File: src/rtl/hotp_digits.sv
// hotp_digits: HOTP dynamic truncation of an HMAC-SHA1 digest followed by a
// 31-step double-dabble conversion to a DIGITS-wide packed BCD code.
//
// Ports:
//   clk    in   1          rising-edge clock
//   reset  in   1          asynchronous active-low reset
//   start  in   1          request a new conversion (accepted in IDLE/DONE)
//   hash   in   160        digest, byte 0 = hash[159:152], byte 19 = hash[7:0]
//   trunc  out  31         dynamic-truncation value P
//   code   out  4*DIGITS   P mod 10^DIGITS as packed BCD, MS digit on top
//   busy   out  1          conversion in progress
//   done   out  1          trunc/code valid (level)
module hotp_digits #(
  parameter int unsigned DIGITS = 6
) (
  input  logic                  clk,
  input  logic                  reset,
  input  logic                  start,
  input  logic [159:0]          hash,
  output logic [30:0]           trunc,
  output logic [4*DIGITS-1:0]   code,
  output logic                  busy,
  output logic                  done
);

  localparam int unsigned HASH_W  = 160;
  localparam int unsigned P_W     = 31;
  localparam int unsigned NIBBLES = 10;
  localparam int unsigned BCD_W   = 4 * NIBBLES;
  localparam int unsigned CODE_W  = 4 * DIGITS;
  localparam int unsigned CNT_W   = 5;
  localparam int unsigned SHAMT_W = 8;
  localparam logic [CNT_W-1:0] LAST_STEP = CNT_W'(P_W - 1);

  if ((DIGITS < 1) || (DIGITS > 9)) begin : g_bad_digits
    $error("hotp_digits: DIGITS must be in 1..9");
  end

  typedef enum logic [1:0] {
    S_IDLE,
    S_EXTRACT,
    S_CONVERT,
    S_DONE
  } state_t;

  state_t              r_state;
  state_t              w_state_nxt;
  logic                r_busy;
  logic                r_done;
  logic                w_busy_nxt;
  logic                w_done_nxt;

  logic [HASH_W-1:0]   r_hash;
  logic [P_W-1:0]      r_trunc;
  logic [P_W-1:0]      r_shift;
  logic [BCD_W-1:0]    r_bcd;
  logic [CNT_W-1:0]    r_cnt;
  logic [CODE_W-1:0]   r_code;

  logic [SHAMT_W-1:0]  w_shamt;
  logic [P_W-1:0]      w_p;
  logic [BCD_W-1:0]    w_adj;
  logic [BCD_W-1:0]    w_step;

  // State register with registered status flags.
  always_ff @(posedge clk or negedge reset) begin
    if (!reset) begin
      r_state <= S_IDLE;
      r_busy  <= 1'b0;
      r_done  <= 1'b0;
    end else begin
      r_state <= w_state_nxt;
      r_busy  <= w_busy_nxt;
      r_done  <= w_done_nxt;
    end
  end

  // Next-state and flag decode; start is only honoured from IDLE/DONE.
  always_comb begin
    w_state_nxt = r_state;
    w_busy_nxt  = 1'b0;
    w_done_nxt  = 1'b0;
    case (r_state)
      S_IDLE, S_DONE: if (start) w_state_nxt = S_EXTRACT;
      S_EXTRACT:      w_state_nxt = S_CONVERT;
      S_CONVERT:      if (r_cnt == LAST_STEP) w_state_nxt = S_DONE;
      default:        w_state_nxt = S_IDLE;
    endcase
    w_busy_nxt = (w_state_nxt == S_EXTRACT) || (w_state_nxt == S_CONVERT);
    w_done_nxt = (w_state_nxt == S_DONE);
  end

  // Byte window offset..offset+3 lands in the low 32 bits after a right
  // shift of 128 - 8*offset; truncating to 31 bits forces bit 31 to zero.
  always_comb begin
    w_shamt = SHAMT_W'(128) - {1'b0, r_hash[3:0], 3'b000};
    w_p     = P_W'(r_hash >> w_shamt);
  end

  // One double-dabble step: add 3 to nibbles >= 5, then shift in next P bit.
  always_comb begin
    w_adj = r_bcd;
    for (int unsigned i = 0; i < NIBBLES; i++) begin
      if (r_bcd[4*i +: 4] >= 4'd5) begin
        w_adj[4*i +: 4] = r_bcd[4*i +: 4] + 4'd3;
      end
    end
    w_step = BCD_W'({w_adj, r_shift[P_W-1]});
  end

  // Datapath; code is written only on the final step so partial BCD never shows.
  always_ff @(posedge clk or negedge reset) begin
    if (!reset) begin
      r_hash  <= '0;
      r_trunc <= '0;
      r_shift <= '0;
      r_bcd   <= '0;
      r_cnt   <= '0;
      r_code  <= '0;
    end else begin
      case (r_state)
        S_IDLE, S_DONE: begin
          if (start) r_hash <= hash;
        end
        S_EXTRACT: begin
          r_trunc <= w_p;
          r_shift <= w_p;
          r_bcd   <= '0;
          r_cnt   <= '0;
        end
        S_CONVERT: begin
          r_bcd   <= w_step;
          r_shift <= {r_shift[P_W-2:0], 1'b0};
          r_cnt   <= r_cnt + CNT_W'(1);
          if (r_cnt == LAST_STEP) r_code <= w_step[CODE_W-1:0];
        end
        default: ;
      endcase
    end
  end

  assign trunc = r_trunc;
  assign code  = r_code;
  assign busy  = r_busy;
  assign done  = r_done;

endmodule

File: config.mk
export PLATFORM = asap7
export DESIGN_NAME = hotp_digits
export DESIGN_NICKNAME = d
export VERILOG_FILES = /design/src/rtl/hotp_digits.sv
export SDC_FILE = /design/constraint.sdc
export NUM_CORES = 1
export LEC_CHECK = 0
export ABC_CLOCK_PERIOD_IN_PS = 301
export BUFFER_PORTS_ARGS = -buffer_cell BUFx2_ASAP7_75t_R
export CAP_MARGIN = 20
export CORE_UTILIZATION = 51
export CORNER = BC
export CTS_CLUSTER_DIAMETER = 5
export DETAILED_ROUTE_END_ITERATION = 8
export PLACE_DENSITY_LB_ADDON = 0.3
export SLEW_MARGIN = 5
export SYNTH_ARGS = -nofsm -noshare
export SYNTH_HDL_FRONTEND = slang
export SYNTH_SLANG_ARGS = --single-unit
File: constraint.sdc
# times in ps, capacitances in fF
create_clock -name clk -period 301 [get_ports clk]
set_input_delay 15.05 -clock clk [delete_from_list [all_inputs] [get_ports clk]]
set_output_delay 15.05 -clock clk [all_outputs]
set_load 0.5 [all_outputs]
==> impl_metrics.ini, run 1 <==
[status]
status = complete, no violations

[route]
drc = 0
wirelength_mm = 8.07
drtIter0Drc = 903
ant_nets = 0
first_pass_iters = 4
via_count = 24200
wl_per_cell_um = 2.53
vias_per_cell = 7.58

[power_and_ir_drop]
total_power_uw = 12100
worst_ir_drop_vdd_mv = 12.6
power-per-cell-area_mw_per_mm2 = 34700
power.leakage_uw = 0.185

[flow_run]
drv_cap = 0

[grt]
grt_pass1_wl_mm = 11.4
grt-ovfl-total = 0
grt_pass1_vias = 21000
grt_max_degree = 111
globalRouteTotalUtil_pct = 15.2

[timing]
fin_skew_ps = 8.02
tightestPinTransition_ps = 255
hold_violations = 0
fmax_ghz = 3.34
finalCritPeriodShare_pct = 99.6
slew_violations = 0
setup_viol = 0
tns_ps = 0
max_slew_margin_pct = 20.3
layout_min_cycle_time_ps = 300
grt_setup_unrepaired = false

[synthesis]
netlist_area_sq_um = 258
synth_xor_area_share_pct = 0.560
synth_cell_types = 37
synth.avg_cell_area_sq_um = 0.135
synth-seq-cells = 278
synthSimpleGateAreaFrac_pct = 20.5
synthCells = 1907
synth_compound_area_share_pct = 31.0
ys_seq_area_share_pct = 40.9
synth_warnings = 1
synth_fa_ha_area_share_pct = 0
synth_comb_area_leader = compound AO/OA/AOI/OAI gates

[place]
placed_area_sq_um = 285
dpl.hpwl_mm = 5.23
io_buffers = 218
gp_congestion = 0.633

[clock_network]
cts_tree = done
cts.sinks = 278
htree_num_levels = 2
cts_made_buffers = 40
clockRootBuffer = BUFx8
clk_path_buf_depth = 3
clk_pin_slew_ps = 12
insertion_delay_ps = 73
post-cts-setup-buffers = 0

[die]
ioPinCount = 220
die_y_um = 24.5
coreArea_sq_um = 496
initial_core_util_pct = 51.9
fp-row-count = 82
die_area_sq_um = 599
die_width_um = 24.5

[layout]
drive_above_1_share_pct = 49.9
fill_cells = 2342
stdcell_area_sq_um = 349
syn2layout_area_growth_pct = 35.7
nets = 3156
diodes = 0

[worst_hold_path]
hold_class = in -> reg
hold_depth = 6

[critical_path]
rr_worst_depth = 8
start_kind = flop
cp.required_ps = 364
critPathCaptureType = flop
critPathKind = reg -> reg
arrival_ps = 362
critPathMaxFanout = 110
[sequential cells by signal, indices dropped and copies added, names as in the netlist]
signal	cells
r_state	2
r_hash	159
r_shift	31
busy	1
r_bcd	24
code	24
r_cnt	5
trunc	31
done	1
[Yosys cell counts, drive strengths merged]
| cell type | count | share of area (%) |
|---|---|---|
| AND2 | 47 | 1.6 |
| AND3 | 47 | 1.6 |
| AND4 | 9 | 0.36 |
| AO21 | 273 | 9.3 |
| AO22 | 10 | 0.51 |
| AO221 | 27 | 1.5 |
| AO32 | 22 | 1.0 |
| AOI21 | 37 | 1.7 |
| AOI211 | 9 | 0.61 |
| AOI22 | 9 | 0.51 |
| AOI221 | 1 | 0.079 |
| BUF | 168 | 4.9 |
| DFFASRHQN | 278 | 41 |
| INV | 121 | 2.1 |
| NAND2 | 53 | 1.8 |
| NAND3 | 2 | 0.12 |
| NOR2 | 186 | 6.3 |
| NOR3 | 1 | 0.062 |
| OA21 | 51 | 2.0 |
| OA211 | 247 | 11 |
| OA22 | 7 | 0.40 |
| OA31 | 5 | 0.42 |
| OAI21 | 34 | 1.5 |
| OAI22 | 5 | 0.28 |
| OR2 | 131 | 4.4 |
| OR3 | 95 | 3.2 |
| OR4 | 20 | 0.79 |
| OR5 | 2 | 0.091 |
| TIEHI | 1 | 0.017 |
| XNOR2 | 9 | 0.56 |
[metrics by stage]
stage	hold slack, ps	std cells	worst slack (ps)	util [%]
CTS	-12.0	3038	36.3	68.3
global route	0.715	3186	25.6	70.4
detailed placement	28.7	2459	40.8	57.4
finish	3.10	3186	1.23	70.4
global placement	28.1	2459	43.2	57.4
floorplan	-1.85	2184	75.2	-
[worst paths after layout]
| check | endpoint | slack (ps) | startpoint |
|---|---|---|---|
| setup / recovery | r_shift[7] | 1 | r_hash[1] |
| hold / removal | r_hash[146] | 3 | hash[146] |
| setup reg to reg | r_shift[7] | 1 | r_hash[1] |
| hold reg to reg | trunc[18] | 39 | trunc[18] |
| max in group asynchronous | r_hash[98] | 199 | reset |
| min in group asynchronous | trunc[8] | 5 | reset |
[routing by layer]
layer	routed length (um)	global-route usage, %	part of all wire [%]	up-vias
M2	2500	33.2	31	13000
M4	1110	5.16	14	278
M6	1	0	0.012	0
M7	0	0	0	-
M5	293	3.75	3.6	4
M3	4160	32.0	52	2210
M1	-	-	-	8690
[kinds of logic (layout without fill, tap and decap cells)]
| family | Yosys count | in the layout |
|---|---|---|
| xor+xnor | 9 | 9 |
| simple gates | 593 | 593 |
| buf+inv | 289 | 1127 |
| compound gates | 737 | 737 |
| flops | 278 | 278 |
| other cells | 1 | 278 |
[worst max-delay path: stages, from the launching register on]
cell and delay, ps:
DFFASRHQNx1 41, BUFx6f 19, INVx4 11, BUFx24 21
OA211x2 43, AOI21x1 8, AO22x1 24, OR4x1 32
OA211x2 30
[what timing repair did]
item,in CTS,in global routing
resized for setup,0,0
endpoints found under the setup margin,0,0
hold buffers,508,148
hold endpoints to repair,220,148
[layout by cell type (no fill, tap or decap), types with 34 or more instances in the layout]
cell	instances
AND2x2	45
DFFASRHQNx1	278
OA211x2	247
BUFx16f	35
TIEHIx1	278
NAND2x1	53
BUFx3	42
BUFx2	875
NOR2x1	185
INVx1	118
AOI21x1	37
AO21x1	273
OR3x1	95
AND3x1	46
OA21x2	51
OAI21x1	34
OR2x2	131
[cell type report]
class / instances / area (sq um) / share of cell area (%)
multi-input combinational: 1339 / 134 / 38.4
sequential: 278 / 105 / 30.2
timing repair buffer: 935 / 70.8 / 20.3
clock buffer: 47 / 13.2 / 3.79
tie: 278 / 12.2 / 3.48
inverter: 121 / 5.37 / 1.54
tap: 164 / 4.78 / 1.37
clock inverter: 24 / 3.51 / 1.01
[power breakdown]
group	switching, uW	internal [uW]	total [uW]
sequential	886	2250	3130
clock	772	1290	2070
combinational	3260	3670	6930
total	4910	7210	12100
Power figures use the tool's default switching activity.
==> run 2: changes to the inputs <==
- CORE_UTILIZATION: 51 -> 54
- MAX_ROUTING_LAYER: not set -> M5
- TNS_END_PERCENT: not set -> 10
==> impl_metrics.ini, run 2 (synthesis results as in run 1) <==
[clock_network]
clk_pin_slew_ps = 12
cts.sinks = 278
insertion_delay_ps = 74
cts_made_buffers = 40
cts_tree = done
htree_num_levels = 2
clockRootBuffer = BUFx8
clk_path_buf_depth = 3

[critical_path]
reg2reg_slack_ps = 8
reg2reg_from = r_hash[1]
crit_cells = 7
cp_slowest_stage_delay_ps = 63
arrival_ps = 352
crit_family = simple AND/OR/NAND/NOR gates
cp.required_ps = 360
r2r-end = r_shift[3]
critPathCaptureType = flop
critPathKind = reg -> reg
critPathMaxFanout = 102
path_buf_inv = 2
rr_worst_depth = 7
critPathSlowestCell = DFFASRHQNx1
start_kind = flop
cp_cell_sequence = BUFx24 -> NAND2x1 -> OR3x1 -> BUFx3 -> OA21x2 -> AND4x1 -> AOI211x1

[timing]
fmax_ghz = 3.41
hold_violations = 0
fin_skew_ps = 8.26
slew_violations = 0
layout_min_cycle_time_ps = 293
tightestPinTransition_ps = 242
tns_ps = 0
setup_viol = 0
grt_setup_unrepaired = false
max_slew_margin_pct = 24.3
finalCritPeriodShare_pct = 97.4

[worst_hold_path]
min_from = hash[116]
hold_class = in -> reg
hold_depth = 6
min_to = r_hash[116]

[route]
wirelength_mm = 8.24
wl_m3_mm = 4.27
first_pass_iters = 5
drtIter0Drc = 922
vias_per_cell = 7.73
drt-m2-wl_mm = 2.39
m4RoutedLength_mm = 1.19
drc = 0
ant_nets = 0
wl_per_cell_um = 2.59
via_count = 24600

[grt]
globalRouteTotalUtil_pct = 21.1
grt_max_degree = 103
grt-ovfl-total = 0
grt_pass1_vias = 21400
grt_pass1_wl_mm = 11.7

[power_and_ir_drop]
power.leakage_uw = 0.186
power-per-cell-area_mw_per_mm2 = 35000
worst_ir_drop_vdd_mv = 19.1

[flow_run]
drv_cap = 0

[die]
coreArea_sq_um = 470
die_width_um = 23.8
initial_core_util_pct = 54.8
die_y_um = 23.8
ioPinCount = 220
die_area_sq_um = 568
fp-row-count = 80

[status]
status = complete, no violations

[layout]
diodes = 0
largest_reg_flops = 159
final_common_cell = BUFx2
drive_above_1_share_pct = 49.9
final_util_pct = 74.7
nets = 3152
top_register = r_hash
syn2layout_area_growth_pct = 36.2
layout_common_cells = BUFx2 (872), DFFASRHQNx1 (278), TIEHIx1 (278), AO21x1 (273), OA211x2 (247)

[place]
dpl.hpwl_mm = 5.21
io_buffers = 218
gp_congestion = 0.812
-- run 2: cell type report --
cell class | instances | area [sq um]
clock buffer | 47 | 13.5
clock inverter | 27 | 4.72
tap | 160 | 4.67
fill | 2121 | 119
timing repair buffer | 931 | 70.8
inverter | 121 | 5.37
sequential | 278 | 105
tie | 278 | 12.2
multi-input combinational | 1339 | 134
-- run 2: how the worst max path moves through the flow --
stage                  end      start  slack [ps]
2_1_floorplan  r_shift[29]  r_hash[0]          75
3_3_place_gp    r_shift[7]  r_hash[1]          31
3_5_place_dp    r_shift[7]  r_hash[1]          29
4_1_cts         r_shift[7]  r_hash[1]          25
5_1_grt         r_shift[3]  r_hash[0]           8
6_report        r_shift[3]  r_hash[1]           8
-- run 2: worst register-to-register path, delay by kind of cell, from the launching register on --
| family | cells | stage delay, ps |
|---|---|---|
| AOI/OAI and AO/OA | 2 | 32 |
| and+or+nand+nor | 3 | 130 |
| buffers and inverters | 2 | 56 |
| DFF | 1 | 63 |
-- run 2: per-layer routing --
layer | up-vias | global-route usage [%] | part of all wire [%]
M2 | 13000 | 35.4 | 29
M1 | 8685 | - | -
M6 | 0 | - | 0
M3 | 2531 | 35.3 | 52
M4 | 371 | 4.50 | 14
M7 | - | - | 0
M5 | 0 | 3.71 | 4.7
-- run 2: metrics by stage --
stage	power (uW)	cell area [sq um]	setup slack [ps]	hold slack [ps]	cells
global placement	9150	285	30.7	27.4	2452
global route	12500	351	8.01	0.373	3181
finish	12300	351	7.84	2.00	3181
detailed placement	9220	285	28.6	27.8	2452
floorplan	8320	270	75.2	-1.85	2184
CTS	12000	340	24.5	-12.5	3032
-- run 2: report_power, final --
group	internal, uW	total [uW]	switching, uW
Sequential	2250	3140	896
Combinational	3690	6970	3280
Clock	1340	2160	821
-- run 2: repair_timing --
action | CTS | global route
setup buffers | 0 | 0
endpoints found under the hold margin | 233 | 149
hold buffers | 506 | 149
==> run 3: changes to the inputs <==
- BUFFER_PORTS_ARGS: -buffer_cell BUFx2_ASAP7_75t_R -> not set
- CORE_ASPECT_RATIO: not set -> 2
- CTS_BUF_LIST: not set -> BUFx8_ASAP7_75t_R
- DONT_BUFFER_PORTS: not set -> 1
==> impl_metrics.ini, run 3 (synthesis results as in run 1) <==
[route]
first_pass_iters = 5
via_count = 24600
drc = 0
wirelength_mm = 8.38
ant_nets = 0
drtIter0Drc = 1105
wl_per_cell_um = 2.65
vias_per_cell = 7.78

[critical_path]
r2r-end = trunc[26]
critPathKind = reg -> reg
cp.required_ps = 355
start_kind = flop
reg2reg_from = r_hash[0]
critPathMaxFanout = 88
critPathCaptureType = flop
rr_worst_depth = 6
arrival_ps = 344
reg2reg_slack_ps = 11

[place]
io_buffers = 0
gp_congestion = 0.717
dpl.hpwl_mm = 5.05
placed_area_sq_um = 270

[grt]
grt_max_degree = 220
globalRouteTotalUtil_pct = 20.1
grt_pass1_wl_mm = 11.1
grt_pass1_vias = 19600
grt-ovfl-total = 0

[clock_network]
cts.sinks = 278
cts_made_buffers = 30
clk_pin_slew_ps = 15
htree_num_levels = 1
post-cts-setup-buffers = 0
clockRootBuffer = BUFx8
cts_tree = done
insertion_delay_ps = 70
cts_resized = 0
hold_buffers = 471
clk_path_buf_depth = 3

[status]
status = complete, no violations

[layout]
nets = 3073
largest_reg_flops = 159
syn2layout_area_growth_pct = 30.9
diodes = 0
final_util_pct = 71.2
layout_common_cells = BUFx2 (805), DFFASRHQNx1 (278), TIEHIx1 (278), AO21x1 (273), OA211x2 (247)
top_register = r_hash
final_common_cell = BUFx2
drive_above_1_share_pct = 48.1
stdcell_area_sq_um = 337

[worst_hold_path]
min_to = r_hash[85]
hold_class = in -> reg
min_from = hash[85]
hold_depth = 6

[timing]
fin_skew_ps = 6.18
hold_violations = 0
tightestPinTransition_ps = 296
layout_min_cycle_time_ps = 290
slew_violations = 0
grt_setup_unrepaired = false
fmax_ghz = 3.45
finalCritPeriodShare_pct = 96.2
max_slew_margin_pct = 7.60
tns_ps = 0
setup_viol = 0

[power_and_ir_drop]
power-per-cell-area_mw_per_mm2 = 34500
worst_ir_drop_vdd_mv = 12.4
power.leakage_uw = 0.171

[die]
coreArea_sq_um = 474
initial_core_util_pct = 54.4
ioPinCount = 220
die_area_sq_um = 574
die_width_um = 17.4
fp-row-count = 114
die_y_um = 32.9

[flow_run]
drv_cap = 0
-- run 3: cell types whose count changed in the layout (fill, tap and decap cells not counted), moves of 3 or more --
cell,change
INVx5,-8
BUFx12,-3
BUFx2,-67
BUFx8,+27
CKINVDCx5p33,-3
BUFx16f,-36
INVx1,+6
INVx2,+6
INVx4,-6
-- run 3: critical path: stages (launching register included) --
cell and delay [ps]:
DFFASRHQNx1 59, BUFx6f 32, OA211x2 58, OR4x1 30
AO221x1 27, OA211x2 29, INVx1 6
-- run 3: power breakdown --
part | internal (uW) | switching, uW
sequential | 2240 | 905
combinational | 3960 | 3450
clock | 549 | 537
total | 6750 | 4890
-- run 3: how the worst max path moves through the flow --
stage	end	slack [ps]	depth (start not counted)	start
detailed placement	r_shift[25]	32	7	r_hash[0]
global route	r_shift[25]	13	7	r_hash[0]
floorplan	r_shift[29]	75	8	r_hash[0]
finish	trunc[26]	11	6	r_hash[0]
global placement	r_shift[25]	36	7	r_hash[0]
CTS	r_shift[25]	28	7	r_hash[0]
-- run 3: area by class of cell --
type,count,area (sq um)
Fill cell,2087,137
Clock inverter,18,1.82
Multi-Input combinational cell,1339,134
Tie cell,278,12.2
Clock buffer,35,6.12
Tap cell,228,6.65
Timing Repair Buffer,862,65.4
Sequential cell,278,105
Inverter,121,5.37
-- run 3: through the flow --
step | total power (uW) | instances | setup slack (ps) | hold WS (ps)
after floorplan | 8320 | 2184 | 75.2 | -1.85
after global placement | 9030 | 2300 | 36.0 | 1.40
final | 11600 | 3159 | 11.4 | 5.73
after CTS | 10900 | 2824 | 27.5 | -31.8
after detailed placement | 9080 | 2300 | 31.5 | 2.44
after global routing | 11800 | 3159 | 13.1 | 3.03
-- run 3: per-layer routing --
layer	track usage (%)	up-vias	wire length [um]	share of wire (%)
M3	32.6	2853	4360	52
M1	-	8516	-	-
M5	4.59	0	394	4.7
M6	-	0	0	0
M7	-	-	0	0
M4	3.60	304	1190	14
M2	34.5	12900	2440	29
